## config.mk

```make
export PLATFORM = asap7
export DESIGN_NAME = uart_ctl
export DESIGN_NICKNAME = d
export VERILOG_FILES = /design/src/rtl/uart_ctl.sv
export SDC_FILE = /design/constraint.sdc
export NUM_CORES = 1
export LEC_CHECK = 0
export BUFFER_PORTS_ARGS = -buffer_cell BUFx4_ASAP7_75t_R
export CAP_MARGIN = 40
export CORE_MARGIN = 0.75
export CORE_UTILIZATION = 60
export CORNER = TC
export DETAILED_ROUTE_END_ITERATION = 7
export GPL_ROUTABILITY_DRIVEN = 0
export PLACE_DENSITY = 0.89
export SYNTH_ARGS = -nofsm -noshare
export SYNTH_HDL_FRONTEND = slang
export SYNTH_SLANG_ARGS = --single-unit
```

## constraint.sdc

```tcl
# times in ps, capacitances in fF
create_clock -name i_clk -period 430 [get_ports i_clk]
set_input_delay 43 -clock i_clk [delete_from_list [all_inputs] [get_ports i_clk]]
set_output_delay 43 -clock i_clk [all_outputs]
set_load 0.5 [all_outputs]
```

## src/rtl/uart_ctl.sv

```systemverilog
// ---------------------------------------------------------------------------
// uart_ctl
//
// Bus-master sequencer for a 16550-style uart register port. After reset it
// programs the divisor (DLA set, DLL, DLM, DLA clear). It then polls LSR and
// moves bytes between two 8-bit valid/ready client streams and THR/RBR through
// byte-wide TX and RX FIFOs. The uart is polled, so IER is never written.
//
// Parameters
//   TX_DEPTH       TX FIFO entries (power of 2, >= 2)
//   RX_DEPTH       RX FIFO entries (power of 2, >= 2)
//   RESET_DIV      divisor programmed by the init sequence after reset
//   INIT_ON_RESET  1: run the init sequence after reset, 0: start polling
//
// Ports
//   i_clk, i_rst     clock, synchronous active-high reset
//   o_addr/o_stb/o_we/o_dat_w, i_ack/i_dat_r
//                    uart register port (one transaction per ack, o_we=0 read)
//   i_tx_valid/i_tx_data/o_tx_ready   client -> TX FIFO stream
//   o_rx_valid/o_rx_data/i_rx_ready   RX FIFO -> client stream (fall-through)
//   i_cfg_start/i_cfg_div             request a new divisor
//   o_cfg_busy                        init or reconfiguration in progress
//   o_rx_stall                        sticky: DR seen while the RX FIFO was full
// ---------------------------------------------------------------------------
module uart_ctl #(
  parameter int          TX_DEPTH      = 16,
  parameter int          RX_DEPTH      = 16,
  parameter logic [15:0] RESET_DIV     = 16'd3334,
  parameter bit          INIT_ON_RESET = 1'b1
) (
  input  logic        i_clk,
  input  logic        i_rst,
  output logic [2:0]  o_addr,
  output logic        o_stb,
  output logic [3:0]  o_we,
  input  logic        i_ack,
  output logic [31:0] o_dat_w,
  input  logic [31:0] i_dat_r,
  input  logic        i_tx_valid,
  input  logic [7:0]  i_tx_data,
  output logic        o_tx_ready,
  output logic        o_rx_valid,
  output logic [7:0]  o_rx_data,
  input  logic        i_rx_ready,
  input  logic        i_cfg_start,
  input  logic [15:0] i_cfg_div,
  output logic        o_cfg_busy,
  output logic        o_rx_stall
);

  localparam int TX_AW = (TX_DEPTH > 1) ? $clog2(TX_DEPTH) : 1;
  localparam int TX_CW = $clog2(TX_DEPTH + 1);
  localparam int RX_AW = (RX_DEPTH > 1) ? $clog2(RX_DEPTH) : 1;
  localparam int RX_CW = $clog2(RX_DEPTH + 1);

  localparam logic [2:0] ADDR_DATA = 3'd0;
  localparam logic [2:0] ADDR_DLM  = 3'd1;
  localparam logic [2:0] ADDR_LCR  = 3'd3;
  localparam logic [2:0] ADDR_LSR  = 3'd5;

  typedef enum logic [2:0] {
    S_I_LCR1,
    S_I_DLL,
    S_I_DLM,
    S_I_LCR0,
    S_POLL,
    S_RD,
    S_WR,
    S_DRAIN
  } state_e;

  state_e state_q, state_d;

  // started_q keeps the bus quiet for the first cycle after reset so that
  // a reset asserted mid-transaction drops o_stb on the very next cycle.
  logic        started_q;
  logic [15:0] div_q;
  logic        busy_q;
  logic        pending_q;
  logic        preferRd_q;
  logic        stall_q;

  logic        adv;
  logic        lsrDr, lsrThe, lsrTemt;
  logic        rdOk, wrOk;
  logic        goRd, goWr, toDrain, initDone, stallSet;

  logic [7:0]       txMem [TX_DEPTH];
  logic [TX_AW-1:0] txWrPtr_q, txRdPtr_q;
  logic [TX_CW-1:0] txCount_q;
  logic             txFull, txEmpty, txPush, txPop;
  logic [7:0]       txHead;

  logic [7:0]       rxMem [RX_DEPTH];
  logic [RX_AW-1:0] rxWrPtr_q, rxRdPtr_q;
  logic [RX_CW-1:0] rxCount_q;
  logic             rxFull, rxEmpty, rxPush, rxPop;

  logic unusedDat;
  assign unusedDat = ^{i_dat_r[31:15], i_dat_r[12:9]};

  assign adv     = started_q & i_ack;
  assign lsrDr   = i_dat_r[8];
  assign lsrThe  = i_dat_r[13];
  assign lsrTemt = i_dat_r[14];

  // RBR is only read when a byte is waiting and there is room for it, since
  // the read itself clears DR in the uart.
  assign rdOk = lsrDr & ~rxFull;
  assign wrOk = lsrThe & ~txEmpty;

  // Next-state logic. Every state is a bus transaction, so the FSM only
  // moves in the ack cycle; the POLL decision is made from the LSR value
  // returned in that same cycle.
  always_comb begin
    state_d  = state_q;
    goRd     = 1'b0;
    goWr     = 1'b0;
    toDrain  = 1'b0;
    initDone = 1'b0;
    stallSet = 1'b0;
    case (state_q)
      S_I_LCR1: if (adv) state_d = S_I_DLL;
      S_I_DLL:  if (adv) state_d = S_I_DLM;
      S_I_DLM:  if (adv) state_d = S_I_LCR0;
      S_I_LCR0: begin
        if (adv) begin
          state_d  = S_POLL;
          initDone = 1'b1;
        end
      end
      S_POLL: begin
        if (adv) begin
          stallSet = lsrDr & rxFull;
          if (pending_q) begin
            state_d = S_DRAIN;
            toDrain = 1'b1;
          end else if (rdOk && wrOk) begin
            goRd = preferRd_q;
            goWr = ~preferRd_q;
          end else begin
            goRd = rdOk;
            goWr = wrOk;
          end
          if (goRd) state_d = S_RD;
          else if (goWr) state_d = S_WR;
        end
      end
      S_RD:    if (adv) state_d = S_POLL;
      S_WR:    if (adv) state_d = S_POLL;
      S_DRAIN: if (adv && lsrTemt) state_d = S_I_LCR1;
      default: state_d = S_POLL;
    endcase
  end

  // Bus outputs are a pure decode of the registered state; before the
  // first post-reset cycle everything sits at zero.
  always_comb begin
    o_stb   = 1'b0;
    o_addr  = 3'd0;
    o_we    = 4'd0;
    o_dat_w = 32'd0;
    if (started_q) begin
      o_stb = 1'b1;
      case (state_q)
        S_I_LCR1: begin
          o_addr  = ADDR_LCR;
          o_we    = 4'b1000;
          o_dat_w = 32'h8000_0000;
        end
        S_I_DLL: begin
          o_addr  = ADDR_DATA;
          o_we    = 4'b0001;
          o_dat_w = {24'd0, div_q[7:0]};
        end
        S_I_DLM: begin
          o_addr  = ADDR_DLM;
          o_we    = 4'b0010;
          o_dat_w = {16'd0, div_q[15:8], 8'd0};
        end
        S_I_LCR0: begin
          o_addr = ADDR_LCR;
          o_we   = 4'b1000;
        end
        S_POLL:  o_addr = ADDR_LSR;
        S_RD:    o_addr = ADDR_DATA;
        S_WR: begin
          o_addr  = ADDR_DATA;
          o_we    = 4'b0001;
          o_dat_w = {24'd0, txHead};
        end
        S_DRAIN: o_addr = ADDR_LSR;
        default: o_stb = 1'b0;
      endcase
    end
  end

  // Control registers. A reconfig request is latched as pending and only
  // acted on at the next POLL decision, so an RD/WR in flight completes.
  always_ff @(posedge i_clk) begin
    if (i_rst) begin
      state_q    <= INIT_ON_RESET ? S_I_LCR1 : S_POLL;
      started_q  <= 1'b0;
      div_q      <= RESET_DIV;
      busy_q     <= INIT_ON_RESET;
      pending_q  <= 1'b0;
      preferRd_q <= 1'b1;
      stall_q    <= 1'b0;
    end else begin
      state_q   <= state_d;
      started_q <= 1'b1;
      if (goRd) preferRd_q <= 1'b0;
      else if (goWr) preferRd_q <= 1'b1;
      if (stallSet) stall_q <= 1'b1;
      if (initDone) busy_q <= 1'b0;
      if (toDrain) pending_q <= 1'b0;
      if (i_cfg_start && !busy_q) begin
        div_q     <= i_cfg_div;
        busy_q    <= 1'b1;
        pending_q <= 1'b1;
      end
    end
  end

  assign o_cfg_busy = busy_q;
  assign o_rx_stall = stall_q;

  // TX FIFO: client pushes, WR pops in its ack cycle.
  assign txFull     = (txCount_q == TX_CW'(TX_DEPTH));
  assign txEmpty    = (txCount_q == '0);
  assign txPush     = i_tx_valid & ~txFull;
  assign txPop      = (state_q == S_WR) & adv;
  assign txHead     = txMem[txRdPtr_q];
  assign o_tx_ready = ~txFull;

  always_ff @(posedge i_clk) begin
    if (txPush) txMem[txWrPtr_q] <= i_tx_data;
  end

  always_ff @(posedge i_clk) begin
    if (i_rst) begin
      txWrPtr_q <= '0;
      txRdPtr_q <= '0;
      txCount_q <= '0;
    end else begin
      if (txPush) txWrPtr_q <= txWrPtr_q + TX_AW'(1);
      if (txPop)  txRdPtr_q <= txRdPtr_q + TX_AW'(1);
      case ({txPush, txPop})
        2'b10:   txCount_q <= txCount_q + TX_CW'(1);
        2'b01:   txCount_q <= txCount_q - TX_CW'(1);
        default: txCount_q <= txCount_q;
      endcase
    end
  end

  // RX FIFO: RD pushes the RBR byte, client pops the fall-through head.
  // An RD push is only ever scheduled when the FIFO had room at POLL, and
  // only the client can change the count in between, so it cannot overflow.
  assign rxFull     = (rxCount_q == RX_CW'(RX_DEPTH));
  assign rxEmpty    = (rxCount_q == '0);
  assign rxPush     = (state_q == S_RD) & adv;
  assign rxPop      = i_rx_ready & ~rxEmpty;
  assign o_rx_valid = ~rxEmpty;
  assign o_rx_data  = rxMem[rxRdPtr_q];

  always_ff @(posedge i_clk) begin
    if (rxPush) rxMem[rxWrPtr_q] <= i_dat_r[7:0];
  end

  always_ff @(posedge i_clk) begin
    if (i_rst) begin
      rxWrPtr_q <= '0;
      rxRdPtr_q <= '0;
      rxCount_q <= '0;
    end else begin
      if (rxPush) rxWrPtr_q <= rxWrPtr_q + RX_AW'(1);
      if (rxPop)  rxRdPtr_q <= rxRdPtr_q + RX_AW'(1);
      case ({rxPush, rxPop})
        2'b10:   rxCount_q <= rxCount_q + RX_CW'(1);
        2'b01:   rxCount_q <= rxCount_q - RX_CW'(1);
        default: rxCount_q <= rxCount_q;
      endcase
    end
  end

endmodule
```

==> results of run 1 <==
-- metrics by stage --
stage	worst slack [ps]	instance area (um^2)	utilization, %
after floorplan	50.6	219	-
after global placement	57.7	221	61.3
after detailed placement	50.1	221	61.3
after CTS	-3.89	236	65.5
after global routing	-12.0	238	66.1
final	-0.0800	238	66.1
-- critical path: stages, from the launching register on --
cell and delay [ps]:
DFFHQNx2 71, BUFx6f 33, BUFx12f 24, AND2x4 21, AO21x1 22, AO21x1 23, OR4x1 44, NAND3x1 23
BUFx4f 21
-- routing by layer --
layer	routed length (um)	vias up
M2	1460	8051
M6	0	0
M1	-	5853
M3	2140	989
M7	0	-
M5	122	0
M4	520	142
-- synthesized netlist by cell type --
cell type  count
DFFHQNx1     314
AO21x1       231
NAND2x1      220
NOR2x1       160
BUFx2        139
OA21x2       121
INVx1        111
OA211x2       88
AND2x2        76
OR3x1         38
OAI21x1       27
OR2x2         25
AND3x1        22
AND4x1        20
OR4x1         16
BUFx3         12
OR5x1         12
AO221x1       11
AOI21x1       10
AOI22x1        8
XNOR2x2        8
AND5x1         7
AO22x1         5
BUFx4f         5
AND5x2         4
FAx1           4
AOI211x1       3
BUFx6f         3
XOR2x2         3
AO211x2        2
NAND3x1        2
OA22x2         2
BUFx12f        1
NOR3x1         1
OR4x2          1
TIELOx1        1
-- power groups by stage --
| stage | registers (mW) | logic, mW | clock network [mW] |
|---|---|---|---|
| 3_3_place_gp | 1.07 | 0.465 | 0 |
| 4_1_cts | 1.04 | 0.492 | 0.745 |
| 2_1_floorplan | 1.05 | 0.417 | 0 |
| 3_5_place_dp | 1.07 | 0.471 | 0 |
| 6_report | 1.03 | 0.507 | 0.742 |
| 5_1_grt | 1.04 | 0.529 | 0.774 |
-- what timing repair did --
action                                  CTS  global route
hold endpoints to repair                277            16
pin swaps                                 4             7
gates cloned                              1             5
gates resized for setup                  21            20
endpoints found under the setup margin   16            16
setup buffers                             6             5
hold buffers                             48             5
-- flip-flops by register name, summed over array words and instances, names as in the netlist, named ones only --
register / flops
rxMem: 128
rxWrPtr_q: 4
div_q: 16
rxRdPtr_q: 4
pending_q: 1
o_cfg_busy: 1
o_rx_stall: 1
preferRd_q: 1
txMem: 128
started_q: 1
txCount_q: 5
txRdPtr_q: 4
txWrPtr_q: 4
state_q: 3
rxCount_q: 5
-- how the worst max path moves through the flow --
| stage | start | end | slack (ps) | depth (start not counted) |
|---|---|---|---|---|
| after floorplan | txCount_q[3] | txCount_q[3] | 51 | 11 |
| after global placement | i_tx_valid | txCount_q[3] | 58 | 11 |
| after detailed placement | i_tx_valid | txCount_q[3] | 50 | 11 |
| after CTS | register | o_dat_w[2] | -4 | 8 |
| after global routing | register | o_dat_w[3] | -12 | 8 |
| final | register | o_dat_w[2] | -0.08 | 8 |
-- kinds of logic after synthesis --
kind of cell | count (synthesis) | share of synthesized area (%)
and+or+nand+nor | 604 | 25.2
adders and majority gates | 4 | 0.374
DFF | 314 | 41.9
AOI/OAI and AO/OA | 508 | 23.7
buffers and inverters | 271 | 7.93
xor gates and xnor gates | 11 | 0.808
other | 1 | 0.0200
-- cell type report --
cell class	instances	area share [%]
Inverter	111	2.06
Sequential cell	314	38.5
Multi-Input combinational cell	1128	46.1
Tap cell	140	1.72
Clock buffer	64	4.10
Clock inverter	5	0.172
Timing Repair Buffer	172	7.06
Tie cell	16	0.294
-- placed cells by master, fill, tap and decap left out, types with 20 or more instances in the layout --
master	synthesis	layout
OR2x2	25	25
AND2x2	76	72
BUFx4	0	79
BUFx2	139	63
AO21x1	231	231
OAI21x1	27	27
AND4x1	20	20
OA211x2	88	88
OR3x1	38	38
BUFx3	12	25
NAND2x1	220	220
BUFx8	0	35
OA21x2	121	121
DFFHQNx1	314	310
NOR2x1	160	160
AND3x1	22	22
INVx1	111	108
==> metrics.cfg, run 1 <==
[floorplanning]
die_h_um = 20.6
io_pins = 114
start_util_pct = 60.6
core_region_area_um2 = 360
die_area_um2 = 423
rows = 70
die_x_um = 20.6

[cells_and_area]
multi_input_area_um2 = 110
drive_gt1_share_pct = 32.0
seq_area_um2 = 91.6
finalNonFillerCells = 1950
num_antenna_cells = 0
nets = 1848
syn2layout_area_growth_pct = 9.02
nFillCells = 1601

[min_path]
hold_path.class = in2reg
hold_end = rxMem[4][1]
holdPathStages = 3
min_from = i_dat_r[1]

[synth]
yosys_warnings = 1
synth.top_cell.area_share_pct = 41.9
synth-seq-cells = 314
synth_area_leaders = DFFHQNx1, AO21x1, NAND2x1
synth_area_leader_cell = DFFHQNx1
syn_area_um2 = 218
synth.avg_cell_area_um2 = 0.127
seq_area_frac_synth_pct = 41.9
ys_types = 36
syn_inst = 1713

[routing]
drt_iter0_markers = 405
wl_per_cell_um = 2.18
wl_um = 4240
ant_nets = 0
firstDrtPassIters = 4
drc_errors = 0
routed_via_density = 7.71
vias = 15035

[sta]
timing.hold.ws_ps = 5.92
worst_pin_slew_ps = 233
setup_viol = 1
setup_tns_ps = -0.0800
setup_slack_ps = -0.0800
fmax_ghz = 2.33
rsz0062_at_grt = true
fin_skew_ps = 6.65
finalHoldViolCount = 0
fin_crit_ps = 430
finalCritPeriodShare_pct = 100
drv_slew = 0
slew_headroom_pct = 27.1

[power]
power_frac_clock_pct = 32.5
ir_drop_mv = 3.00
swShare_pct = 26.2
p_leak_nw = 224
p_total_mw = 2.28
powerDensity_nw_per_um2 = 9590
power_switching_mw = 0.597
combinationalPowerShare_pct = 22.2
p_int_mw = 1.68
seq_power_share_pct = 45.3

[grt]
grt-busiest-layer = M2
grt_pass1_vias = 13724
globalRoutem2Util_pct = 26.9
grt_pass1_wl_um = 6640
gr-total-overflow = 0
grtUsagem3_pct = 24.8
grt_max_degree = 49
grtUsageTotal_pct = 11.7
grt_util_m4_pct = 2.39

[placement]
placement.io_buffers = 76
hpwl_um = 2620
place_inst = 1811

[clock_network]
clock_tree.buffer_depth = 3
h-tree-depth = 2
path_clk_slew_ps = 16
clk_root_buffer_cell = BUFx4
cts_tree = done
cts_inserted_buffers = 39
clk_latency_ps = 100
clkSinkCount = 314

[critical_path]
r2r_start = state_q[2]
ff2ff_path_depth = 10
reg2reg_slack_ps = 45
r2r-end = rxCount_q[3]
worst_ep_arrival_time_ps = 387
cp-start-kind = register
worstPathMaxFanout = 15
required_ps = 387
criticalPathCategory = reg2out
endpoint_kind = primary output

[flow_run]
cap_violations = 0

[status]
violations = setup timing
status = complete, but fails checks

Power figures use the tool's default switching activity.
==> inputs of run 2 (changes only) <==
--- a/config.mk
+++ b/config.mk
@@ -5,6 +5,7 @@
 export SDC_FILE = /design/constraint.sdc
 export NUM_CORES = 1
 export LEC_CHECK = 0
+export ABC_AREA = 1
 export BUFFER_PORTS_ARGS = -buffer_cell BUFx4_ASAP7_75t_R
 export CAP_MARGIN = 40
 export CORE_MARGIN = 0.75
==> run 2 against run 1 <==
The run now ends clean. Register-to-register slack lost 13 ps. Sequential share of layout area fell by 5.5 points. Non-clock buffer count grew 26. Final area up 17%. Sequential power about the same. Clock skew grew 0.94 ps. Die area up 18%. Clock power decreased by 11%. Critical path depth is 2 lower. Largest power group unchanged. Highest routed layer unchanged.
==> metrics.cfg, run 2 <==
[grt]
grtUsageTotal_pct = 12.6
grt_max_degree = 97
grt_pass1_wl_um = 8440
gr-total-overflow = 0
grt_pass1_vias = 17177

[cells_and_area]
syn2layout_area_growth_pct = 6.47
final_cell_mix = NOR2x1, DFFHQNx1, AO21x1
drive_gt1_share_pct = 20.0
nFillCells = 1984
mostFrequentLayoutCell = NOR2x1
finalNonFillerCells = 2401
nets = 2289
num_antenna_cells = 0
top_regs = rxMem x128, txMem x128, div_q x16

[critical_path]
reg2reg_slack_ps = 32
worstPathMaxFanout = 70
criticalPathCategory = reg2out
worst_ep_arrival_time_ps = 383
endpoint_kind = primary output
cp-start-kind = register
required_ps = 387

[synth]
ys_types = 35
synth_top_flop_cell = DFFHQNx1
synth_area_leader_cell = DFFHQNx1
synth.avg_cell_area_um2 = 0.120
seq_area_frac_synth_pct = 35.1
synth_area_leaders = DFFHQNx1, NOR2x1, AO21x1
yosys-top-cells-count = NOR2x1, DFFHQNx1, AO21x1
synth-seq-cells = 314
yosysMostFrequentCell = NOR2x1
synth.top_cell.area_share_pct = 35.1
async_reset_ff_share_pct = 0
syn_inst = 2169
yosys_warnings = 1
syn_area_um2 = 261

[placement]
place_inst = 2262
hpwl_um = 3330
placement.io_buffers = 76

[status]
status = finished clean

[routing]
vias = 18693
drt_iter0_markers = 384
routed_via_density = 7.79
wl_per_cell_um = 2.28
wl_um = 5470
drc_errors = 0
ant_nets = 0
firstDrtPassIters = 4

[power]
p_leak_nw = 268
p_total_mw = 2.20
powerDensity_nw_per_um2 = 7920
ir_drop_mv = 4.68

[floorplanning]
die_x_um = 22.4
rows = 77
die_area_um2 = 500
core_region_area_um2 = 433
die_h_um = 22.4
start_util_pct = 60.2
io_pins = 114

[min_path]
hold_path.class = in2reg

[sta]
finalCritPeriodShare_pct = 99.0
worst_pin_slew_ps = 256
fin_skew_ps = 7.59
setup_viol = 0
fin_crit_ps = 426
finalHoldViolCount = 0
drv_slew = 0
slew_headroom_pct = 20.0
fmax_ghz = 2.35
rsz0062_at_grt = true

[clock_network]
clock_tree.buffer_depth = 3
cts_tree = done
clkSinkCount = 314
cts_inserted_buffers = 39
clk_latency_ps = 101
path_clk_slew_ps = 15
h-tree-depth = 2
clk_root_buffer_cell = BUFx4

[flow_run]
cap_violations = 0

## run 2: path summary, 6_finish.rpt
kind | startpoint | to | depth (start not counted)
worst max register to register | rxCount_q[0] | rxCount_q[3] | 12
worst min-delay path | i_dat_r[14] | state_q[2] | 5
worst max-delay path | register | o_rx_data[4] | 6
worst min register to register | txMem[7][7] | txMem[7][7] | 1
## run 2: timing repair
| action | in CTS | in global routing |
|---|---|---|
| cloned | 0 | 8 |
| hold endpoints to repair | 189 | 7 |
| resized for setup | 12 | 38 |
| hold buffers | 56 | 7 |
| setup buffers | 0 | 2 |
| setup endpoints to repair | 13 | 15 |
| pin swaps | 0 | 25 |
## run 2: routing by layer
layer,GRT usage [%],up-vias,wire length (um)
M1,-,7165,-
M2,29.8,9954,1800
M3,26.3,1459,2730
M4,2.96,115,829
M5,2.10,0,118
M6,0,0,0
M7,0,-,0
## run 2: critical path, stage by stage, from the launching register on
cell	delay, ps
DFFHQNx2	68
BUFx10	38
AND2x2	43
OA21x2	24
AO21x1	24
OAI22x1	20
BUFx4	31
## run 2: kinds of logic (layout without fill, tap and decap cells)
| group | count (synthesis) | count (layout) | share of synthesized area (%) |
|---|---|---|---|
| AND/OR/NAND/NOR | 800 | 800 | 28.4 |
| AO/OA/AOI/OAI | 637 | 637 | 25.5 |
| buffers and inverters | 409 | 472 | 10.4 |
| flip-flops | 314 | 314 | 35.1 |
| adder cells (fa/ha/maj) | 4 | 4 | 0.313 |
| XOR/XNOR | 4 | 4 | 0.246 |
| other | 1 | 16 | 0.0168 |
## run 2: cell type report
type | count | area [um^2] | area share [%]
Timing Repair Buffer | 198 | 20.4 | 7.33
Inverter | 209 | 9.37 | 3.37
Clock buffer | 61 | 8.24 | 2.97
Tap cell | 154 | 4.49 | 1.62
Clock inverter | 4 | 0.292 | 0.105
Sequential cell | 314 | 91.6 | 33.0
Tie cell | 16 | 0.700 | 0.252
Multi-Input combinational cell | 1445 | 143 | 51.4
## run 2: where the power goes
| part | leakage, nW | internal [mW] | switching (mW) |
|---|---|---|---|
| Sequential | 68.7 | 0.964 | 0.0327 |
| Clock | 10.8 | 0.348 | 0.312 |
| Combinational | 188 | 0.230 | 0.313 |
## run 2: per-stage QoR
step | instance area (um^2) | setup WS, ps | hold WS (ps) | setup TNS, ps | util, %
finish | 278 | 4.38 | 8.11 | 0 | 64.1
global route | 278 | -4.15 | 0.266 | -21.2 | 64.1
CTS | 274 | 1.20 | 0.200 | 0 | 63.2
detailed placement | 261 | 29.7 | 52.4 | 0 | 60.2
global placement | 261 | 42.6 | 51.8 | 0 | 60.2
floorplan | 262 | 49.1 | 49.2 | 0 | -
==> inputs of run 3 (changes only) <==
--- a/config.mk
+++ b/config.mk
@@ -5,7 +5,6 @@
 export SDC_FILE = /design/constraint.sdc
 export NUM_CORES = 1
 export LEC_CHECK = 0
-export ABC_AREA = 1
 export BUFFER_PORTS_ARGS = -buffer_cell BUFx4_ASAP7_75t_R
 export CAP_MARGIN = 40
 export CORE_MARGIN = 0.75
@@ -14,6 +13,7 @@
 export DETAILED_ROUTE_END_ITERATION = 7
 export GPL_ROUTABILITY_DRIVEN = 0
 export PLACE_DENSITY = 0.89
+export RECOVER_POWER = 25
 export SYNTH_ARGS = -nofsm -noshare
 export SYNTH_HDL_FRONTEND = slang
 export SYNTH_SLANG_ARGS = --single-unit
==> run 3 against run 2 <==
Die area is 15% lower. Sequential share of layout area is 5.5 points higher. Hold slack worse by 2.0 ps. Sequential power hardly changed. Maximum frequency is 0.78% lower.
==> metrics.cfg, run 3 (synthesized netlist as in run 1, its figures left out) <==
[cells_and_area]
mostFrequentLayoutCell = DFFHQNx1
final_cell_mix = DFFHQNx1, AO21x1, NAND2x1
drive_gt1_share_pct = 31.9
nFillCells = 1606
finalNonFillerCells = 1950
top_regs = rxMem x128, txMem x128, div_q x16
multi_input_area_um2 = 110
nets = 1848
seq_area_um2 = 91.6
syn2layout_area_growth_pct = 8.98
num_antenna_cells = 0

[routing]
wl_um = 4230
wl_per_cell_um = 2.17
drt_iter0_markers = 404
route.m3.wl_um = 2150
ant_nets = 0
vias = 14978
routed_via_density = 7.68
wirelength_m2_um = 1460
m4_length_um = 503
firstDrtPassIters = 4
drc_errors = 0

[grt]
grtUsagem3_pct = 24.8
gr-total-overflow = 0
grtUsageTotal_pct = 11.7
grt_max_degree = 49
grt_util_m4_pct = 2.39
grt_pass1_vias = 13724
grt-busiest-layer = M2
grt_pass1_wl_um = 6640
globalRoutem2Util_pct = 26.9

[clock_network]
clock_tree.buffer_depth = 3
path_clk_slew_ps = 16
clkSinkCount = 314
cts_tree = done
h-tree-depth = 2
cts_inserted_buffers = 39
clk_root_buffer_cell = BUFx4
clk_latency_ps = 100

[floorplanning]
io_pins = 114
start_util_pct = 60.6
die_area_um2 = 423
die_h_um = 20.6
rows = 70
core_region_area_um2 = 360
die_x_um = 20.6

[critical_path]
reg2reg_slack_ps = 30
criticalPathCategory = reg2out
endpoint_kind = primary output
required_ps = 387
cp-start-kind = register
worst_ep_arrival_time_ps = 386
worstPathMaxFanout = 6

[power]
seq_power_share_pct = 45.3
swShare_pct = 26.2
p_int_mw = 1.68
ir_drop_mv = 3.00
p_leak_nw = 224
power_switching_mw = 0.597
combinationalPowerShare_pct = 22.2
powerDensity_nw_per_um2 = 9590
power_frac_clock_pct = 32.5

[sta]
drv_slew = 0
worst_pin_slew_ps = 234
finalCritPeriodShare_pct = 99.8
rsz0062_at_grt = true
finalHoldViolCount = 0
fin_crit_ps = 429
fmax_ghz = 2.33
slew_headroom_pct = 26.9
fin_skew_ps = 6.69
setup_viol = 0
setup_tns_ps = 0

[min_path]
hold_path.class = in2reg

[flow_run]
cap_violations = 0

[placement]
place_inst = 1811
hpwl_um = 2620
placement.io_buffers = 76

[status]
status = finished clean

run 3: cell count changes in the layout (fill, tap and decap cells not counted), moves of 36 or more:
| cell | before | now |
|---|---|---|
| INVx1 | 200 | 108 |
| NAND2x1 | 151 | 220 |
| OA21x2 | 75 | 121 |
| NOR2x1 | 423 | 160 |
| OR5x1 | 82 | 12 |
| AO21x1 | 267 | 231 |
| OA211x2 | 1 | 88 |
| OAI21x1 | 105 | 27 |
| AOI21x1 | 164 | 10 |
run 3: worst paths after layout:
kind | depth (start not counted) | end | startpoint
worst min register to register | 1 | register | rxRdPtr_q[2]
worst max-delay path | 8 | o_dat_w[2] | register
worst max register to register | 10 | rxCount_q[3] | state_q[2]
worst min-delay path | 3 | rxMem[4][1] | i_dat_r[1]
run 3: cell type report:
cell class              instances  area share [%]
inverters                     111            2.06
tie cells                      16           0.294
well taps                     140            1.72
clock buffers                  64            4.10
clock inverters                 5           0.172
repair buffers                172            7.03
multi-input cells            1128            46.1
flip-flops and latches        314            38.5
run 3: power groups by stage:
stage               registers [mW]  logic, mW  clock network (mW)
floorplan                     1.05      0.417                   0
global placement              1.07      0.465                   0
detailed placement            1.07      0.471                   0
CTS                           1.04      0.492               0.745
global route                  1.04      0.529               0.774
finish                        1.03      0.506               0.742
run 3: layer usage:
| metal | vias to the layer above | share of wire, % |
|---|---|---|
| M3 | 942 | 51 |
| M6 | 0 | 0 |
| M1 | 5853 | - |
| M2 | 8043 | 35 |
| M5 | 0 | 2.8 |
| M4 | 140 | 12 |
| M7 | - | 0 |
run 3: stage by stage:
stage               area, um^2  utilization [%]  total power [mW]  setup slack (ps)  hold WS, ps
detailed placement         221             61.3              1.54              50.1         52.1
floorplan                  219                -              1.47              50.6         50.2
global route               238             66.0              2.34             -12.0        0.176
global placement           221             61.3              1.53              57.7         51.5
CTS                        236             65.5              2.27             -3.89        0.284
finish                     238             66.0              2.28              1.04         6.10
run 3: timing repair:
item / in CTS / in global routing
resized for setup: 21 / 20
setup endpoints to repair: 16 / 16
pin swaps: 4 / 7
gates cloned: 1 / 5
setup buffers: 6 / 5
hold buffers: 48 / 5
hold endpoints to repair: 277 / 16
run 3: worst max-delay path, cell delays in order, from the launching register on:
cell and delay, ps:
DFFHQNx2 71, BUFx6f 33, BUFx12f 21, AND2x2 20, AO211x2 21, OA211x2 34, OR4x1 42, NAND3x1 19
BUFx4f 21
